File: src/rtl/nic8_isa_pkg.sv
`default_nettype none
// ============================================================================
// Module  : nic8_isa_pkg
// Brief   : nic8 instruction-field encodings, encoder FSM states, op packer.
// Revision: 1.0 - initial release
// ============================================================================
package nic8_isa_pkg;

    localparam int OPCODE_W = 8;

    localparam logic [2:0] DEST_IR  = 3'd0;
    localparam logic [2:0] DEST_PC  = 3'd1;
    localparam logic [2:0] DEST_A   = 3'd2;
    localparam logic [2:0] DEST_B   = 3'd3;
    localparam logic [2:0] DEST_X   = 3'd4;
    localparam logic [2:0] DEST_MEM = 3'd5;
    localparam logic [2:0] DEST_Q   = 3'd6;
    localparam logic [2:0] DEST_QHI = 3'd7;

    localparam logic [2:0] SRC_ROM  = 3'd0;
    localparam logic [2:0] SRC_ZERO = 3'd1;
    localparam logic [2:0] SRC_A    = 3'd2;
    localparam logic [2:0] SRC_B    = 3'd3;
    localparam logic [2:0] SRC_X    = 3'd4;
    localparam logic [2:0] SRC_RAM  = 3'd5;
    localparam logic [2:0] SRC_ALU  = 3'd6;
    localparam logic [2:0] SRC_S    = 3'd7;

    typedef enum logic [1:0] {
        ST_IDLE = 2'd0,
        ST_OP   = 2'd1,
        ST_IMM  = 2'd2
    } encState_t;

    // Fields are packed verbatim; bit7 is kept even for non-PC destinations.
    function automatic logic [OPCODE_W-1:0] pack_op(input logic       bit7,
                                                    input logic [2:0] dest,
                                                    input logic       bit3,
                                                    input logic [2:0] source);
        return {bit7, dest, bit3, source};
    endfunction

endpackage
`default_nettype wire

File: src/rtl/program_encoder_if.sv
`default_nettype none
// ============================================================================
// Module  : program_encoder_if
// Brief   : Op request channel plus program-memory write port of the encoder.
// Revision: 1.0 - initial release
// ============================================================================
interface program_encoder_if #(
    parameter int ADDR_W = 8
);
    logic              in_valid;
    logic              in_ready;
    logic [2:0]        in_dest;
    logic [2:0]        in_source;
    logic              in_bit3;
    logic              in_bit7;
    logic [7:0]        in_imm;
    logic              wr_en;
    logic [ADDR_W-1:0] wr_addr;
    logic [7:0]        wr_data;

    modport master (
        output in_valid, in_dest, in_source, in_bit3, in_bit7, in_imm,
        input  in_ready, wr_en, wr_addr, wr_data
    );

    modport slave (
        input  in_valid, in_dest, in_source, in_bit3, in_bit7, in_imm,
        output in_ready, wr_en, wr_addr, wr_data
    );
endinterface
`default_nettype wire

File: src/rtl/nic8_op_pack.sv
`default_nettype none
// ============================================================================
// Module  : nic8_op_pack
// Brief   : Combinational opcode packer with destination legality check.
// Revision: 1.0 - initial release
// ============================================================================
module nic8_op_pack
    import nic8_isa_pkg::*;
(
    input  wire logic                i_bit7,
    input  wire logic [2:0]          i_dest,
    input  wire logic                i_bit3,
    input  wire logic [2:0]          i_source,
    output logic      [OPCODE_W-1:0] o_opcode,
    output logic                     o_legal
);
    assign o_opcode = pack_op(i_bit7, i_dest, i_bit3, i_source);
    // Qhi has no hardware behind it.
    assign o_legal  = (i_dest != DEST_QHI);
endmodule
`default_nettype wire

File: src/rtl/program_encoder.sv
`default_nettype none
// ============================================================================
// Module  : program_encoder
// Brief   : Packs symbolic nic8 ops into opcode (+ immediate) bytes and writes
//           them sequentially into program memory.
// Revision: 1.0 - initial release
// ============================================================================
module program_encoder
    import nic8_isa_pkg::*;
#(
    parameter int ADDR_W = 8,
    parameter int DEPTH  = 256
) (
    input  wire logic          clk,
    input  wire logic          resetBar,
    input  wire logic          clear,
    program_encoder_if.slave   bus,
    output logic [ADDR_W:0]    count,
    output logic               full,
    output logic               err
);
    localparam logic [ADDR_W:0] c_DEPTH = (ADDR_W+1)'(DEPTH);

    encState_t         r_state, w_stateNext;
    logic [ADDR_W-1:0] r_addr, w_addrNext;
    logic [ADDR_W:0]   r_count, w_countNext;
    logic              r_full, w_fullNext;
    logic              r_err, w_errNext;
    logic              r_ready, w_readyNext;
    logic              r_wrEn, w_wrEnNext;
    logic [ADDR_W-1:0] r_wrAddr, w_wrAddrNext;
    logic [7:0]        r_wrData, w_wrDataNext;
    logic [7:0]        r_imm, w_immNext;
    logic              r_hasImm, w_hasImmNext;

    logic [OPCODE_W-1:0] w_opcode;
    logic                w_legal;
    logic [ADDR_W:0]     w_countInc;

    nic8_op_pack u_pack (
        .i_bit7   (bus.in_bit7),
        .i_dest   (bus.in_dest),
        .i_bit3   (bus.in_bit3),
        .i_source (bus.in_source),
        .o_opcode (w_opcode),
        .o_legal  (w_legal)
    );

    assign w_countInc = r_count + (ADDR_W+1)'(1);

    always_ff @(posedge clk or negedge resetBar) begin
        if (!resetBar) begin
            r_state  <= ST_IDLE;
            r_addr   <= '0;
            r_count  <= '0;
            r_full   <= 1'b0;
            r_err    <= 1'b0;
            r_ready  <= 1'b0;
            r_wrEn   <= 1'b0;
            r_wrAddr <= '0;
            r_wrData <= '0;
            r_imm    <= '0;
            r_hasImm <= 1'b0;
        end else begin
            r_state  <= w_stateNext;
            r_addr   <= w_addrNext;
            r_count  <= w_countNext;
            r_full   <= w_fullNext;
            r_err    <= w_errNext;
            r_ready  <= w_readyNext;
            r_wrEn   <= w_wrEnNext;
            r_wrAddr <= w_wrAddrNext;
            r_wrData <= w_wrDataNext;
            r_imm    <= w_immNext;
            r_hasImm <= w_hasImmNext;
        end
    end

    // Write strobes and data are registered from the next state, so the
    // byte belonging to state OP/IMM is on the port during that state.
    always_comb begin
        w_stateNext  = r_state;
        w_addrNext   = r_addr;
        w_countNext  = r_count;
        w_fullNext   = r_full;
        w_errNext    = r_err;
        w_wrEnNext   = 1'b0;
        w_wrAddrNext = r_wrAddr;
        w_wrDataNext = r_wrData;
        w_immNext    = r_imm;
        w_hasImmNext = r_hasImm;

        if (clear) begin
            w_stateNext  = ST_IDLE;
            w_addrNext   = '0;
            w_countNext  = '0;
            w_fullNext   = 1'b0;
            w_errNext    = 1'b0;
            w_wrAddrNext = '0;
            w_wrDataNext = '0;
            w_immNext    = '0;
            w_hasImmNext = 1'b0;
        end else begin
            case (r_state)
                ST_IDLE: begin
                    if (bus.in_valid && r_ready) begin
                        if (w_legal) begin
                            w_stateNext  = ST_OP;
                            w_wrEnNext   = 1'b1;
                            w_wrAddrNext = r_addr;
                            w_wrDataNext = w_opcode;
                            w_immNext    = bus.in_imm;
                            w_hasImmNext = (bus.in_source == SRC_ROM);
                        end else begin
                            w_errNext = 1'b1;
                        end
                    end
                end
                ST_OP, ST_IMM: begin
                    w_addrNext  = r_addr + ADDR_W'(1);
                    w_countNext = w_countInc;
                    w_fullNext  = (c_DEPTH - w_countInc) < (ADDR_W+1)'(2);
                    if (r_state == ST_OP && r_hasImm) begin
                        w_stateNext  = ST_IMM;
                        w_wrEnNext   = 1'b1;
                        w_wrAddrNext = r_addr + ADDR_W'(1);
                        w_wrDataNext = r_imm;
                    end else begin
                        w_stateNext = ST_IDLE;
                    end
                end
                default: w_stateNext = ST_IDLE;
            endcase
        end
        w_readyNext = (w_stateNext == ST_IDLE) && !w_fullNext && !clear;
    end

    // clear suppresses any write already scheduled for this cycle.
    assign bus.wr_en    = r_wrEn & ~clear;
    assign bus.wr_addr  = r_wrAddr;
    assign bus.wr_data  = r_wrData;
    assign bus.in_ready = r_ready;
    assign count        = r_count;
    assign full         = r_full;
    assign err          = r_err;
endmodule
`default_nettype wire

File: src/flat_wrapper.sv
// flat-port wrapper written by rule: the top's interface ports become plain ports
module program_encoder_flat import nic8_isa_pkg::*;
#(
    parameter int ADDR_W = 8,
    parameter int DEPTH  = 256
)
  (clk, resetBar, clear, count, full, err, bus_in_valid, bus_in_dest, bus_in_source, bus_in_bit3, bus_in_bit7, bus_in_imm, bus_in_ready, bus_wr_en, bus_wr_addr, bus_wr_data);
  program_encoder_if #(.ADDR_W(ADDR_W)) bus_i ();
  input  wire logic clk;
  input  wire logic resetBar;
  input  wire logic clear;
  output logic [ADDR_W:0] count;
  output logic full;
  output logic err;
  input wire logic [$bits(bus_i.in_valid)-1:0] bus_in_valid;
  input wire logic [$bits(bus_i.in_dest)-1:0] bus_in_dest;
  input wire logic [$bits(bus_i.in_source)-1:0] bus_in_source;
  input wire logic [$bits(bus_i.in_bit3)-1:0] bus_in_bit3;
  input wire logic [$bits(bus_i.in_bit7)-1:0] bus_in_bit7;
  input wire logic [$bits(bus_i.in_imm)-1:0] bus_in_imm;
  output wire logic [$bits(bus_i.in_ready)-1:0] bus_in_ready;
  output wire logic [$bits(bus_i.wr_en)-1:0] bus_wr_en;
  output wire logic [$bits(bus_i.wr_addr)-1:0] bus_wr_addr;
  output wire logic [$bits(bus_i.wr_data)-1:0] bus_wr_data;
  assign bus_i.in_valid = bus_in_valid;
  assign bus_i.in_dest = bus_in_dest;
  assign bus_i.in_source = bus_in_source;
  assign bus_i.in_bit3 = bus_in_bit3;
  assign bus_i.in_bit7 = bus_in_bit7;
  assign bus_i.in_imm = bus_in_imm;
  assign bus_in_ready = bus_i.in_ready;
  assign bus_wr_en = bus_i.wr_en;
  assign bus_wr_addr = bus_i.wr_addr;
  assign bus_wr_data = bus_i.wr_data;
  program_encoder #(.ADDR_W(ADDR_W), .DEPTH(DEPTH)) u_core (.clk(clk), .resetBar(resetBar), .clear(clear), .bus(bus_i), .count(count), .full(full), .err(err));
endmodule
File: config.mk
export PLATFORM = ihp-sg13g2
export DESIGN_NAME = program_encoder_flat
export DESIGN_NICKNAME = d
export VERILOG_FILES = /design/src/rtl/nic8_isa_pkg.sv /design/src/rtl/program_encoder_if.sv /design/src/rtl/nic8_op_pack.sv /design/src/rtl/program_encoder.sv /design/src/flat_wrapper.sv
export SDC_FILE = /design/constraint.sdc
export NUM_CORES = 1
export LEC_CHECK = 0
export BUFFER_PORTS_ARGS = -buffer_cell sg13g2_buf_2
export CORE_ASPECT_RATIO = 1.75
export CORE_UTILIZATION = 49
export CTS_CLUSTER_DIAMETER = 80
export DETAILED_ROUTE_END_ITERATION = 6
export PLACE_DENSITY_LB_ADDON = 0.15
export REMOVE_ABC_BUFFERS = 1
export SLEW_MARGIN = 20
export SYNTH_ARGS = -nofsm -noshare
export SYNTH_HDL_FRONTEND = slang
export SYNTH_SLANG_ARGS = --single-unit
File: constraint.sdc
create_clock -name clk -period 1.1 [get_ports clk]
set_clock_uncertainty 0.2 [all_clocks]
set_input_delay 0.11 -clock clk [delete_from_list [all_inputs] [get_ports clk]]
set_output_delay 0.11 -clock clk [all_outputs]
set_load 0.02 [all_outputs]
---- Word level (Yosys, flattened, before mapping) ----
Cells that the tools add are included.
storage, ports and cells
  bits in registers ....................... 48
cells by class
  $add $sub $neg .......................... 3
  $lt $le $gt $ge ......................... 1
  equality and inequality tests ........... 7
  muxes and demuxes ....................... 38
  bitwise gates (word level) .............. 2
  reduce and logical (&&, ||, !) cells .... 18
operator list
  kind                                                                           count
  8-bit two-way mux                                                              14
  8-bit one-hot mux with 2 select lines                                          2
  9-bit two-way mux                                                              2
  1-bit two-way mux                                                              14
  9-bit by 1-bit adder with 9-bit output (second input constant)                 1
  9-bit by 2-bit less-than comparator with 1-bit output (second input constant)  1
  9-bit subtractor (first input constant)                                        1
  8-bit by 1-bit adder with 8-bit output (second input constant)                 1
  2-bit two-way mux                                                              4
  2-bit nonzero test                                                             4
  3-bit by 2-bit inequality test with 1-bit output (second input constant)       2
  3-bit inequality test (second input constant)                                  2
  3-bit AND reduction                                                            2
  1-bit logical AND                                                              4
  2-bit zero test                                                                2
  2-bit one-hot mux with 2 select lines                                          1
  4-bit AND reduction                                                            1
  3-bit zero test                                                                1
  3-bit nonzero test                                                             1
  2-bit by 1-bit equality test with 1-bit output (second input constant)         1
  2-bit equality test (second input constant)                                    1
  1-bit zero test                                                                2
  2-bit inequality test (second input constant)                                  1
  1-bit one-hot mux with 2 select lines                                          1
  3 further kinds                                                                3

---- Longest topological paths before layout ----
Gate-level depths: netlist (run 1).
  depth after elaboration ................. 8
  depth in mapped cells ................... 6
  gate-level depth less buffers ........... 4

---- Hierarchy ----
A second synthesis (run 1) with hierarchy kept.
second synthesis, totals
  cell total of the unflattened synthesis .. 232
  area total of the unflattened synthesis .. 4,114.9 µm²
by module, submodules not included
  module           instances  cells an instance  area an instance (µm²)
  program_encoder  1          223                4,047.8
  nic8_op_pack     1          9                  67.1

---- Least setup slack after synthesis (run 1) ----
Ideal clock, no wire load.
  path type ............................... register to register
  start point ............................. register u_core.r_ready (netlist: u_core.bus.in_ready)
  end point ............................... register u_core.r_wrAddr[4] (netlist: u_core.bus.wr_addr[4])
  setup time .............................. 0.122 ns
  arrival ................................. 0.920 ns
  data required time ...................... 0.778 ns
  setup slack ............................. -0.142 ns
  cell stages (with the launch flop) ...... 7
  buffers on the path ..................... 2
  cells stage by stage .................... dfrbpq_1 > nand2_1 > or3_1 > buf_2 > nand2_2 > buf_4 > mux2_1
on the way
  longest elaborated chain between the ends .. 3
RTL lines
  item                                                               RTL line                source
  start: declaration                                                 program_encoder.sv:29   logic r_ready, w_readyNext;
  start signal: assignment                                           program_encoder.sv:70   r_ready <= w_readyNext;
  1-bit logical AND                                                  program_encoder.sv:106  if (bus.in_valid && r_ready) begin
  3-bit by 2-bit inequality test with 1-bit output (no source line)  n/a
  4-bit AND reduction (no source line)                               n/a
  end signal: assignment                                             program_encoder.sv:72   r_wrAddr <= w_wrAddrNext;
  end: declaration                                                   program_encoder.sv:31   logic [ADDR_W-1:0] r_wrAddr, w_wrAddrNext;
Every way passes these cells.
A chain may end at the register's enable or synchronous reset.

---- Worst setup path after layout (run 1) ----
  start point ............................. register u_core.r_state[0]
  end point ............................... register u_core.r_wrAddr[1] (netlist: u_core.bus.wr_addr[1])
on the way
  longest elaborated chain between the ends .. 4
  elaborated cells on any way between the ends .. 12
RTL lines
  item                                                                                             RTL line                                        source
  start: declaration                                                                               program_encoder.sv:24                           encState_t r_state, w_stateNext;
  start signal: assignment                                                                         program_encoder.sv:65                           r_state <= w_stateNext;
  2-bit equality test / 2-bit by 1-bit equality test with 1-bit output (equally long branches)     program_encoder.sv:104, program_encoder.sv:123
  2-bit OR reduction / 1-bit logical AND (equally long branches)                                   program_encoder.sv:104, program_encoder.sv:123
  3-bit by 2-bit inequality test with 1-bit output (no source line), or another cell as far along  n/a
  4-bit AND reduction (no source line) / 8-bit two-way mux (equally long branches)                 n/a
Parallel ways exist; a longest one is shown, timed or not.

==> results of run 1 <==
-- metal layers --
layer / GRT usage (%) / share of wire, %
Metal5: 0 / 0
Metal4: 0 / 3.2
Metal3: 10.1 / 38
Metal2: 22.1 / 59
-- layout by cell type (no fill, tap or decap), types with 3 or more instances in the layout --
cell	instances
nand4_1	3
nand2_1	16
buf_1	39
xnor2_1	5
nor2b_1	3
mux2_1	15
or3_1	6
dlygate4sd3_1	14
nor4_2	3
buf_2	59
buf_8	15
inv_1	15
nor3_2	3
a21oi_2	14
a21oi_1	3
nand2_2	18
buf_4	13
o21ai_1	15
xor2_1	5
dfrbpq_1	46
nand3_1	4
a221oi_1	3
nand2b_1	4
nand3b_1	3
nor2_1	14
-- power by group through the flow --
stage	clock (mW)	sequential [mW]	combinational, mW
after floorplan	0	2.51	0.0880
after global placement	0	2.48	0.287
after detailed placement	0	2.49	0.291
after CTS	0.667	2.46	0.362
after global routing	0.730	2.46	0.414
final	0.647	2.46	0.386
-- tightest hold or removal path, cell delays in order --
cell and delay (ns):
buf_2 0.10, buf_4 0.14, nor3_1 0.06
-- final cells by class --
class | instances | area (µm²) | share of cell area, %
inverters | 15 | 81.6 | 1.40
multi-input cells | 151 | 1760 | 30.1
flip-flops and latches | 48 | 2360 | 40.3
repair buffers | 133 | 1520 | 26.0
clock buffers | 9 | 131 | 2.24
-- logic make-up (layout without fill, tap and decap cells) --
group | Yosys count | after routing | synth area share, %
simple gates | 89 | 89 | 19.1
flops | 48 | 48 | 57.5
mux | 15 | 15 | 6.65
compound gates | 37 | 37 | 8.69
buf+inv | 26 | 157 | 4.48
xor+xnor | 10 | 10 | 3.55
-- how the worst min path moves through the flow --
stage                  start          endpoint  slack, ns  cells after the start
2_1_floorplan          clear   u_core.count[5]      -0.04                      1
3_3_place_gp   bus_in_imm[1]   u_core.r_imm[1]       0.07                      3
3_5_place_dp   bus_in_imm[1]   u_core.r_imm[1]       0.07                      3
4_1_cts                clear  u_core.r_addr[0]      0.004                      3
5_1_grt                clear  u_core.r_addr[0]      0.001                      3
6_report               clear  u_core.r_addr[0]      0.006                      3
-- flip-flops by register name, summed over array words and instances (netlist names), 2 cells and up --
name                flops
u_core.r_state          2
u_core.bus.wr_data      8
u_core.r_imm            8
u_core.bus.wr_addr      8
u_core.count            9
u_core.r_addr           8
-- what timing repair did --
item,in CTS,in global routing
cloned,0,0
endpoints found under the setup margin,46,46
pin swaps,27,18
setup buffers,3,4
hold endpoints to repair,20,0
hold buffers,15,0
gates resized for setup,43,27
==> run metrics, run 1 <==
status=complete, but fails checks; failing checks=negative setup slack; DR WL/cell=24.0 µm; post-route ant nets=0; setup ws final=-0.123 ns; setup violators final=38; Nets=378; DRT Metal2 WL=5.06 mm; die height=roughly 160 µm; Power Internal=2.94 mW; worst path required time=1.02 ns; slew margin rel.=91.7%; end of the critical path=u_core.bus.wr_addr[1]; Mapped Avg Cell Area=18.2 µm²; Top FF cell, synth=dfrbpq_1; vias per cell=roughly 5.7; critical path class=register to register; largest net degree at the start of global routing=9; Lkg Pwr=181 nW; FP Rows=31; Skew-Pair Late Insertion Delay=0.23 ns; synth warn=1; Critical path origin=u_core.r_state[0]; NetSw=0.550 mW; Reg power frac=between 70% and 80%; final core utilization=72.6%; startpoint class of the critical path=register; share of post-route cells with drive strength above 1=37.4%; worst r2r dst=u_core.bus.wr_addr[1]; CP bufs+invs=1; Cell variety after synth=28; fin. max-slew vios=0; synthesis-to-finish area growth=42.9%; cell depth of the worst setup path=5; fmax=0.818 GHz; Seq/Total Area, Yosys=57.5%; worst-margin pin slew=0.208 ns; Final GP Congestion=0.533; n_taps=0; CTS H-tree depth=3; DRC Markers=0; Synth area leaders=dfrbpq_1, mux2_1, nand2_1; overall power=~3.5 mW; reg2reg start=u_core.r_state[0]; fin crit share=111%; DR vias=2017; Total GRT Usage=7.66%; reg2reg path depth=5; Synth top area share=between 50% and 60%; R2R Setup Slk=-0.12 ns; Setup crit end kind=register; TritonCTS clock tree=done; initial DRC count=158; most frequent cell after synthesis=dfrbpq_1; switching share of power=15.8%; dpl cell area=5020 µm²; DP Cell Count=325; Initial DRT Pass Iterations=4; grt ovf=0; setup TNS=-2.15 ns; CP top delay family=multiplexers; pins over their fanout limit=0; CTS Buf Count=9; hold slack final=between 0.006 and 0.007 ns; crit-path cells=xor2_1 > buf_2 > and2_2 > mux2_1 > mux2_1; Gate Count Post-Synth=225; CORE AREA=between 8000 and 9000 µm²; crit-path max cell delay=0.21 ns; Max clock buf depth=2; crit-path most repeated cell=mux2_1; global-route wire length before repair=around 13 mm; RSZ-0062 raised after global routing=true; I/O Buffers=48; CP Max Fanout=4; Fill cells=372; clock slew seen by the registers of the worst setup and hold paths=0.05 ns; I/O pins=49; Synth area leader=dfrbpq_1; ANT cells=0; final cell count without fillers=356; arrival time worst endpoint=1.14 ns; Worst VDD drop=0.00819 V; Hold Vio Cnt, Final=0; WL Metal3=between 3 and 4 mm; commonest cells in the synthesized netlist=dfrbpq_1, nand2_1, a21oi_1; clock root cell=buf_4; Comb power frac=11.1%; Cell Pwr Density=598 nW/µm²; initial antenna violation count=0; crit path time final=1.22 ns; Post-DP HPWL=6.19 mm; worst hold-check path type=primary input to register; power share of the clock group=18.5%; total of max-cap violations=0; Synth Register Bits=48; Crit-path slowest cell=dfrbpq_2; Routed Metal4 length=278 µm; Total Wirelength=roughly 8.6 mm; post-layout instance area=5840 µm²; Num Clock Sinks=48; number of global-route vias before repair=2048; Post-Syn Area=4090 µm²; die width=104 µm; Placement Setup Slack=-0.137 ns; Die Area=~16000 µm²; starting density of the core=50.8%
Note: power is estimated with default switching activity, not from simulation.
==> run 2: changes to the inputs <==
--- a/config.mk
+++ b/config.mk
@@ -11,7 +11,6 @@
 export CTS_CLUSTER_DIAMETER = 80
 export DETAILED_ROUTE_END_ITERATION = 6
 export PLACE_DENSITY_LB_ADDON = 0.15
-export REMOVE_ABC_BUFFERS = 1
 export SLEW_MARGIN = 20
 export SYNTH_ARGS = -nofsm -noshare
 export SYNTH_HDL_FRONTEND = slang
==> run metrics, run 2 (synthesis results as in run 1) <==
fin. max-slew vios=0 (unchanged); Nets=385 (was 378); setup TNS=-3.23 ns (was -2.15 ns); clock slew seen by the registers of the worst setup and hold paths=0.05 ns (about the same); pins over their fanout limit=0 (unchanged); n_taps=0 (unchanged); Max clock buf depth=2 (unchanged); initial antenna violation count=0 (unchanged); worst path required time=1.02 ns (about the same); Setup crit end kind=register (unchanged); clock root cell=buf_4 (unchanged); Initial DRT Pass Iterations=4 (unchanged); power share of the clock group=20.3% (was 18.5%); status=complete, but fails checks (unchanged); R2R Setup Slk=-0.13 ns (was -0.12 ns); Lkg Pwr=179 nW (was 181 nW); worst hold-check path type=primary input to register (unchanged); TritonCTS clock tree=done (unchanged); final core utilization=72.9% (was 72.6%); Total Wirelength=8.29 mm (was 8.56 mm); Power Internal=2.97 mW (was 2.94 mW); RSZ-0062 raised after global routing=true (unchanged); max FFs per register=9 (unchanged); NetSw=0.571 mW (was 0.550 mW); CTS H-tree depth=3 (unchanged); Total GRT Usage=7.47% (was 7.66%); vias per cell=5.48 (was 5.67); overall power=3.54 mW (was 3.49 mW); post-route ant nets=0 (unchanged); most common cell after layout, fill and taps aside=buf_2 (unchanged); number of global-route vias before repair=2022 (was 2048); CORE AREA=8040 µm² (unchanged); initial DRC count=106 (was 158); ANT cells=0 (unchanged); failing checks=negative hold slack, negative setup slack (was negative setup slack); Num Clock Sinks=48 (unchanged); Worst VDD drop=0.00816 V (was 0.00819 V); setup ws final=-0.126 ns (was -0.123 ns); Die Area=16200 µm² (unchanged); CTS Buf Count=9 (unchanged); I/O pins=49 (unchanged); worst-margin pin slew=0.232 ns (was 0.208 ns); critical path class=register to register (unchanged); setup violators final=41 (was 38); DR vias=2012 (was 2017); Reg power frac=69.4% (was 70.4%); starting density of the core=50.8% (unchanged); hold slack final=-0.0645 ns (was 0.00644 ns); Hold Vio Cnt, Final=1 (was 0); DP Cell Count=321 (was 325); commonest cells after routing, fill and taps aside=buf_2, buf_1, dfrbpq_1 (was buf_2, dfrbpq_1, buf_1); I/O Buffers=48 (unchanged); Final GP Congestion=0.506 (was 0.533); global-route wire length before repair=13.0 mm (was 13.4 mm); FP Rows=31 (unchanged); synthesis-to-finish area growth=43.4% (was 42.9%); crit path time final=1.23 ns (was 1.22 ns); arrival time worst endpoint=1.15 ns (was 1.14 ns); total of max-cap violations=0 (unchanged); largest net degree at the start of global routing=9 (unchanged); DR WL/cell=22.6 µm (was 24.0 µm); grt ovf=0 (unchanged); die height=156 µm (unchanged); reg2reg path depth=5 (unchanged); fin crit share=111% (about the same); startpoint class of the critical path=register (unchanged); switching share of power=16.1% (was 15.8%); Cell Pwr Density=604 nW/µm² (was 598 nW/µm²); cts hold-fix bufs=17 (was 15); slew margin rel.=90.8% (was 91.7%); Post-DP HPWL=6.03 mm (was 6.19 mm); share of post-route cells with drive strength above 1=36.2% (was 37.4%); die width=104 µm (unchanged); synthesized net count=245; Skew-Pair Late Insertion Delay=0.23 ns (about the same); CP Max Fanout=4 (unchanged); hold-critical path depth=5 (was 3); Comb power frac=10.4% (was 11.1%); final cell count without fillers=367 (was 356); fmax=0.815 GHz (was 0.818 GHz); DRC Markers=0 (unchanged)
## run 2: layer usage
layer	wire (µm)	vias up	global-route usage (%)
Metal3	3070	44	9.61
Metal5	0	-	0
Metal4	255	0	0
Metal1	-	1077	-
Metal2	4960	891	21.9
## run 2: power by group through the flow
stage | Combinational [mW] | Sequential, mW | Clock [mW]
4_1_cts | 0.356 | 2.46 | 0.732
5_1_grt | 0.399 | 2.46 | 0.808
2_1_floorplan | 0.110 | 2.51 | 0
6_report | 0.368 | 2.46 | 0.717
3_3_place_gp | 0.284 | 2.49 | 0
3_5_place_dp | 0.287 | 2.49 | 0
## run 2: worst max-delay path, cell delays in order (launching register included)
cell and delay [ns]:
dfrbpq_2 0.21, xor2_1 0.12, buf_1 0.17, and2_1 0.14
mux2_1 0.17, mux2_1 0.12
## run 2: stage by stage
| step | cell area [µm²] | setup slack [ns] |
|---|---|---|
| 2_1_floorplan | 4130 | -0.0944 |
| 3_3_place_gp | 5010 | -0.130 |
| 3_5_place_dp | 5010 | -0.136 |
| 4_1_cts | 5710 | -0.122 |
| 5_1_grt | 5860 | -0.221 |
| 6_report | 5860 | -0.126 |
## run 2: repair_timing
action | in CTS | in global routing
pin swaps | 24 | 28
hold endpoints to repair | 21 | 1
gates resized for setup | 29 | 29
setup buffers | 13 | 4
endpoints found under the setup margin | 43 | 46
## run 2: final timing paths
kind	from	end
setup / recovery	u_core.r_state[0]	u_core.bus.wr_addr[1]
hold / removal	bus_in_valid	u_core.err
setup reg to reg	u_core.r_state[0]	u_core.bus.wr_addr[1]
hold reg to reg	u_core.err	u_core.err
max in group asynchronous	resetBar	u_core.r_hasImm
min in group asynchronous	resetBar	u_core.r_addr[5]
## run 2: area by class of cell
class | count | area, µm²
Clock buffer | 13 | 160
Multi-Input combinational cell | 151 | 1760
Sequential cell | 48 | 2360
Timing Repair Buffer | 140 | 1500
Fill cell | 368 | 2180
Inverter | 15 | 81.6
==> run 3: changes to the inputs <==
--- a/config.mk
+++ b/config.mk
@@ -5,6 +5,7 @@
 export SDC_FILE = /design/constraint.sdc
 export NUM_CORES = 1
 export LEC_CHECK = 0
+export ABC_AREA = 1
 export BUFFER_PORTS_ARGS = -buffer_cell sg13g2_buf_2
 export CORE_ASPECT_RATIO = 1.75
 export CORE_UTILIZATION = 49
==> run metrics, run 3 <==
Die Area=15900 µm² (was 16200 µm²); synthesis-to-finish area growth=43.9% (was 43.4%); DR WL/cell=20.9 µm (was 22.6 µm); Initial DRT Pass Iterations=4 (unchanged); Setup crit end kind=register (unchanged); FP Rows=31 (unchanged); Synth area leader=dfrbpq_1 (unchanged); crit-path cells=xnor2_1 > inv_4 > nor2_2 > inv_4 > buf_1 > a21oi_2 > nand2_1 > o21ai_1 (was xor2_1 > buf_1 > and2_1 > mux2_1 > mux2_1); initial antenna violation count=0 (unchanged); I/O pins=49 (unchanged); Mapped Avg Cell Area=16.9 µm² (was 18.2 µm²); final core utilization=72.1% (was 72.9%); commonest cells after routing, fill and taps aside=buf_2, buf_1, dfrbpq_1 (unchanged); post-layout instance area=5720 µm² (was 5860 µm²); WL Metal3=2.90 mm (was 3.07 mm); final cell count without fillers=384 (was 367); Fill cells=383 (was 368); Post-Syn Area=3980 µm² (was 4090 µm²); post-route ant nets=0 (unchanged); Multi-input gate area=1460 µm² (was 1760 µm²); overall power=3.79 mW (was 3.54 mW); crit-path most repeated cell=inv_4 (was mux2_1); Nets=399 (was 385); Hold Vio Cnt, Final=0 (was 1); Skew-Pair Late Insertion Delay=0.23 ns (about the same); DRC Markers=0 (unchanged); clock slew seen by the registers of the worst setup and hold paths=0.05 ns (about the same); max FFs per register=9 (unchanged); DRT Metal2 WL=4.76 mm (was 4.96 mm); CP bufs+invs=3 (was 1); Synth Register Bits=48 (unchanged); synthesized net count=255 (was 245); CTS H-tree depth=3 (unchanged); die height=154 µm (was 156 µm); die width=103 µm (was 104 µm); n_taps=0 (unchanged); Final GP Congestion=0.461 (was 0.506); status=complete, but fails checks (unchanged); crit-path max cell delay=0.21 ns (about the same); setup TNS=-2.90 ns (was -3.23 ns); TritonCTS clock tree=done (unchanged); Lkg Pwr=178 nW (was 179 nW); CTS Buf Count=9 (unchanged); RSZ-0062 raised after global routing=true (unchanged); pins over their fanout limit=0 (unchanged); Synth top area share=59.2% (was 57.5%); slew margin rel.=90.3% (was 90.8%); share of post-route cells with drive strength above 1=35.7% (was 36.2%); largest net degree at the start of global routing=9 (unchanged); number of global-route vias before repair=1929 (was 2022); crit path time final=1.24 ns (was 1.23 ns); most frequent cell after synthesis=dfrbpq_1 (unchanged); DR vias=1989 (was 2012); Synth area leaders=dfrbpq_1, nand2_1, o21ai_1 (was dfrbpq_1, mux2_1, nand2_1); worst path required time=1.00 ns (was 1.02 ns); Top FF cell, synth=dfrbpq_1 (unchanged); I/O Buffers=48 (unchanged); initial DRC count=107 (was 106); clock root cell=buf_4 (unchanged); hold slack final=0.00192 ns (was -0.0645 ns); worst-margin pin slew=0.244 ns (was 0.232 ns); Cell variety after synth=24 (was 28); Placement Setup Slack=-0.132 ns (was -0.136 ns); Max clock buf depth=2 (unchanged); failing checks=negative setup slack (was negative hold slack, negative setup slack); synth warn=1 (unchanged); global-route wire length before repair=12.4 mm (was 13.0 mm); arrival time worst endpoint=1.14 ns (was 1.15 ns); fin crit share=113% (was 111%); DP Cell Count=337 (was 321); ANT cells=0 (unchanged); Routed Metal4 length=360 µm (was 255 µm); critical path class=register to register (unchanged); Crit-path slowest cell=xnor2_1 (was dfrbpq_2); Total GRT Usage=7.21% (was 7.47%); fmax=0.805 GHz (was 0.815 GHz); Cell Pwr Density=662 nW/µm² (was 604 nW/µm²); dpl cell area=4940 µm² (was 5010 µm²); Worst VDD drop=0.00424 V (was 0.00816 V); setup violators final=41 (unchanged); Num Clock Sinks=48 (unchanged); grt ovf=0 (unchanged); Gate Count Post-Synth=235 (was 225); FF+latch area=2360 µm² (about the same); worst hold-check path type=primary input to register (unchanged); CP top delay family=XOR/XNOR gates (was multiplexers); most common cell after layout, fill and taps aside=buf_2 (unchanged); Post-DP HPWL=6.11 mm (was 6.03 mm); starting density of the core=50.1% (was 50.8%); commonest cells in the synthesized netlist=dfrbpq_1, nand2_1, inv_1, o21ai_1, nor2_1 (was dfrbpq_1, nand2_1, a21oi_1); fin. max-slew vios=0 (unchanged); Seq/Total Area, Yosys=59.2% (was 57.5%); CP Max Fanout=5 (was 4); startpoint class of the critical path=register (unchanged); total of max-cap violations=0 (unchanged); setup ws final=-0.143 ns (was -0.126 ns); CORE AREA=7930 µm² (was 8040 µm²); vias per cell=5.18 (was 5.48); Total Wirelength=8.02 mm (was 8.29 mm)
[run 3: path summary, 6_finish.rpt]
path | slack, ns | cells past startpoint | start | to
worst max-delay path | -0.14 | 8 | u_core.r_state[0] | u_core.bus.wr_addr[0]
worst min-delay path | 0.002 | 3 | clear | u_core.r_wrEn
worst max register to register | -0.14 | 8 | u_core.r_state[0] | u_core.bus.wr_addr[0]
worst min register to register | 0.09 | 2 | u_core.bus.wr_data[4] | u_core.bus.wr_data[4]
max in group asynchronous | 0.12 | 4 | resetBar | u_core.bus.wr_data[5]
min in group asynchronous | 0.28 | 2 | resetBar | u_core.bus.wr_addr[1]
[run 3: layer usage]
layer   vias up  global-route usage, %  share of wire (%)
Metal1     1103                      -                  -
Metal5        -                      0                  0
Metal3       48                   9.34                 36
Metal2      838                   21.1                 59
Metal4        0                      0                4.5
[run 3: cell families after synthesis]
| logic type | after synthesis | share of synthesized area (%) |
|---|---|---|
| buffers and inverters | 39 | 8.26 |
| flip-flops | 48 | 59.2 |
| XOR/XNOR | 3 | 1.10 |
| AND/OR/NAND/NOR | 95 | 19.5 |
| AO/OA/AOI/OAI | 50 | 12.0 |
[run 3: repair_timing]
action,4_1_cts,5_1_grt
endpoints found under the setup margin,42,44
hold endpoints to repair,22,0
hold buffers,18,0
pin swaps,5,7
gates resized for setup,12,29
setup buffers,7,7
gates cloned,0,0
[run 3: report_power, final]
| part | switching (mW) | internal (mW) |
|---|---|---|
| clock network | 0.374 | 0.372 |
| logic | 0.260 | 0.242 |
| registers | 0.0355 | 2.50 |
| total | 0.669 | 3.12 |
[run 3: cell type report]
type                    count  area share, %
clock buffers              16           3.17
multi-input cells         148           25.6
inverters                  33           3.62
flip-flops and latches     48           41.3
repair buffers            139           26.3
[run 3: worst min-delay path, cell delays in order]
cell and delay, ns:
buf_2 0.10, buf_1 0.14, a21oi_1 0.05
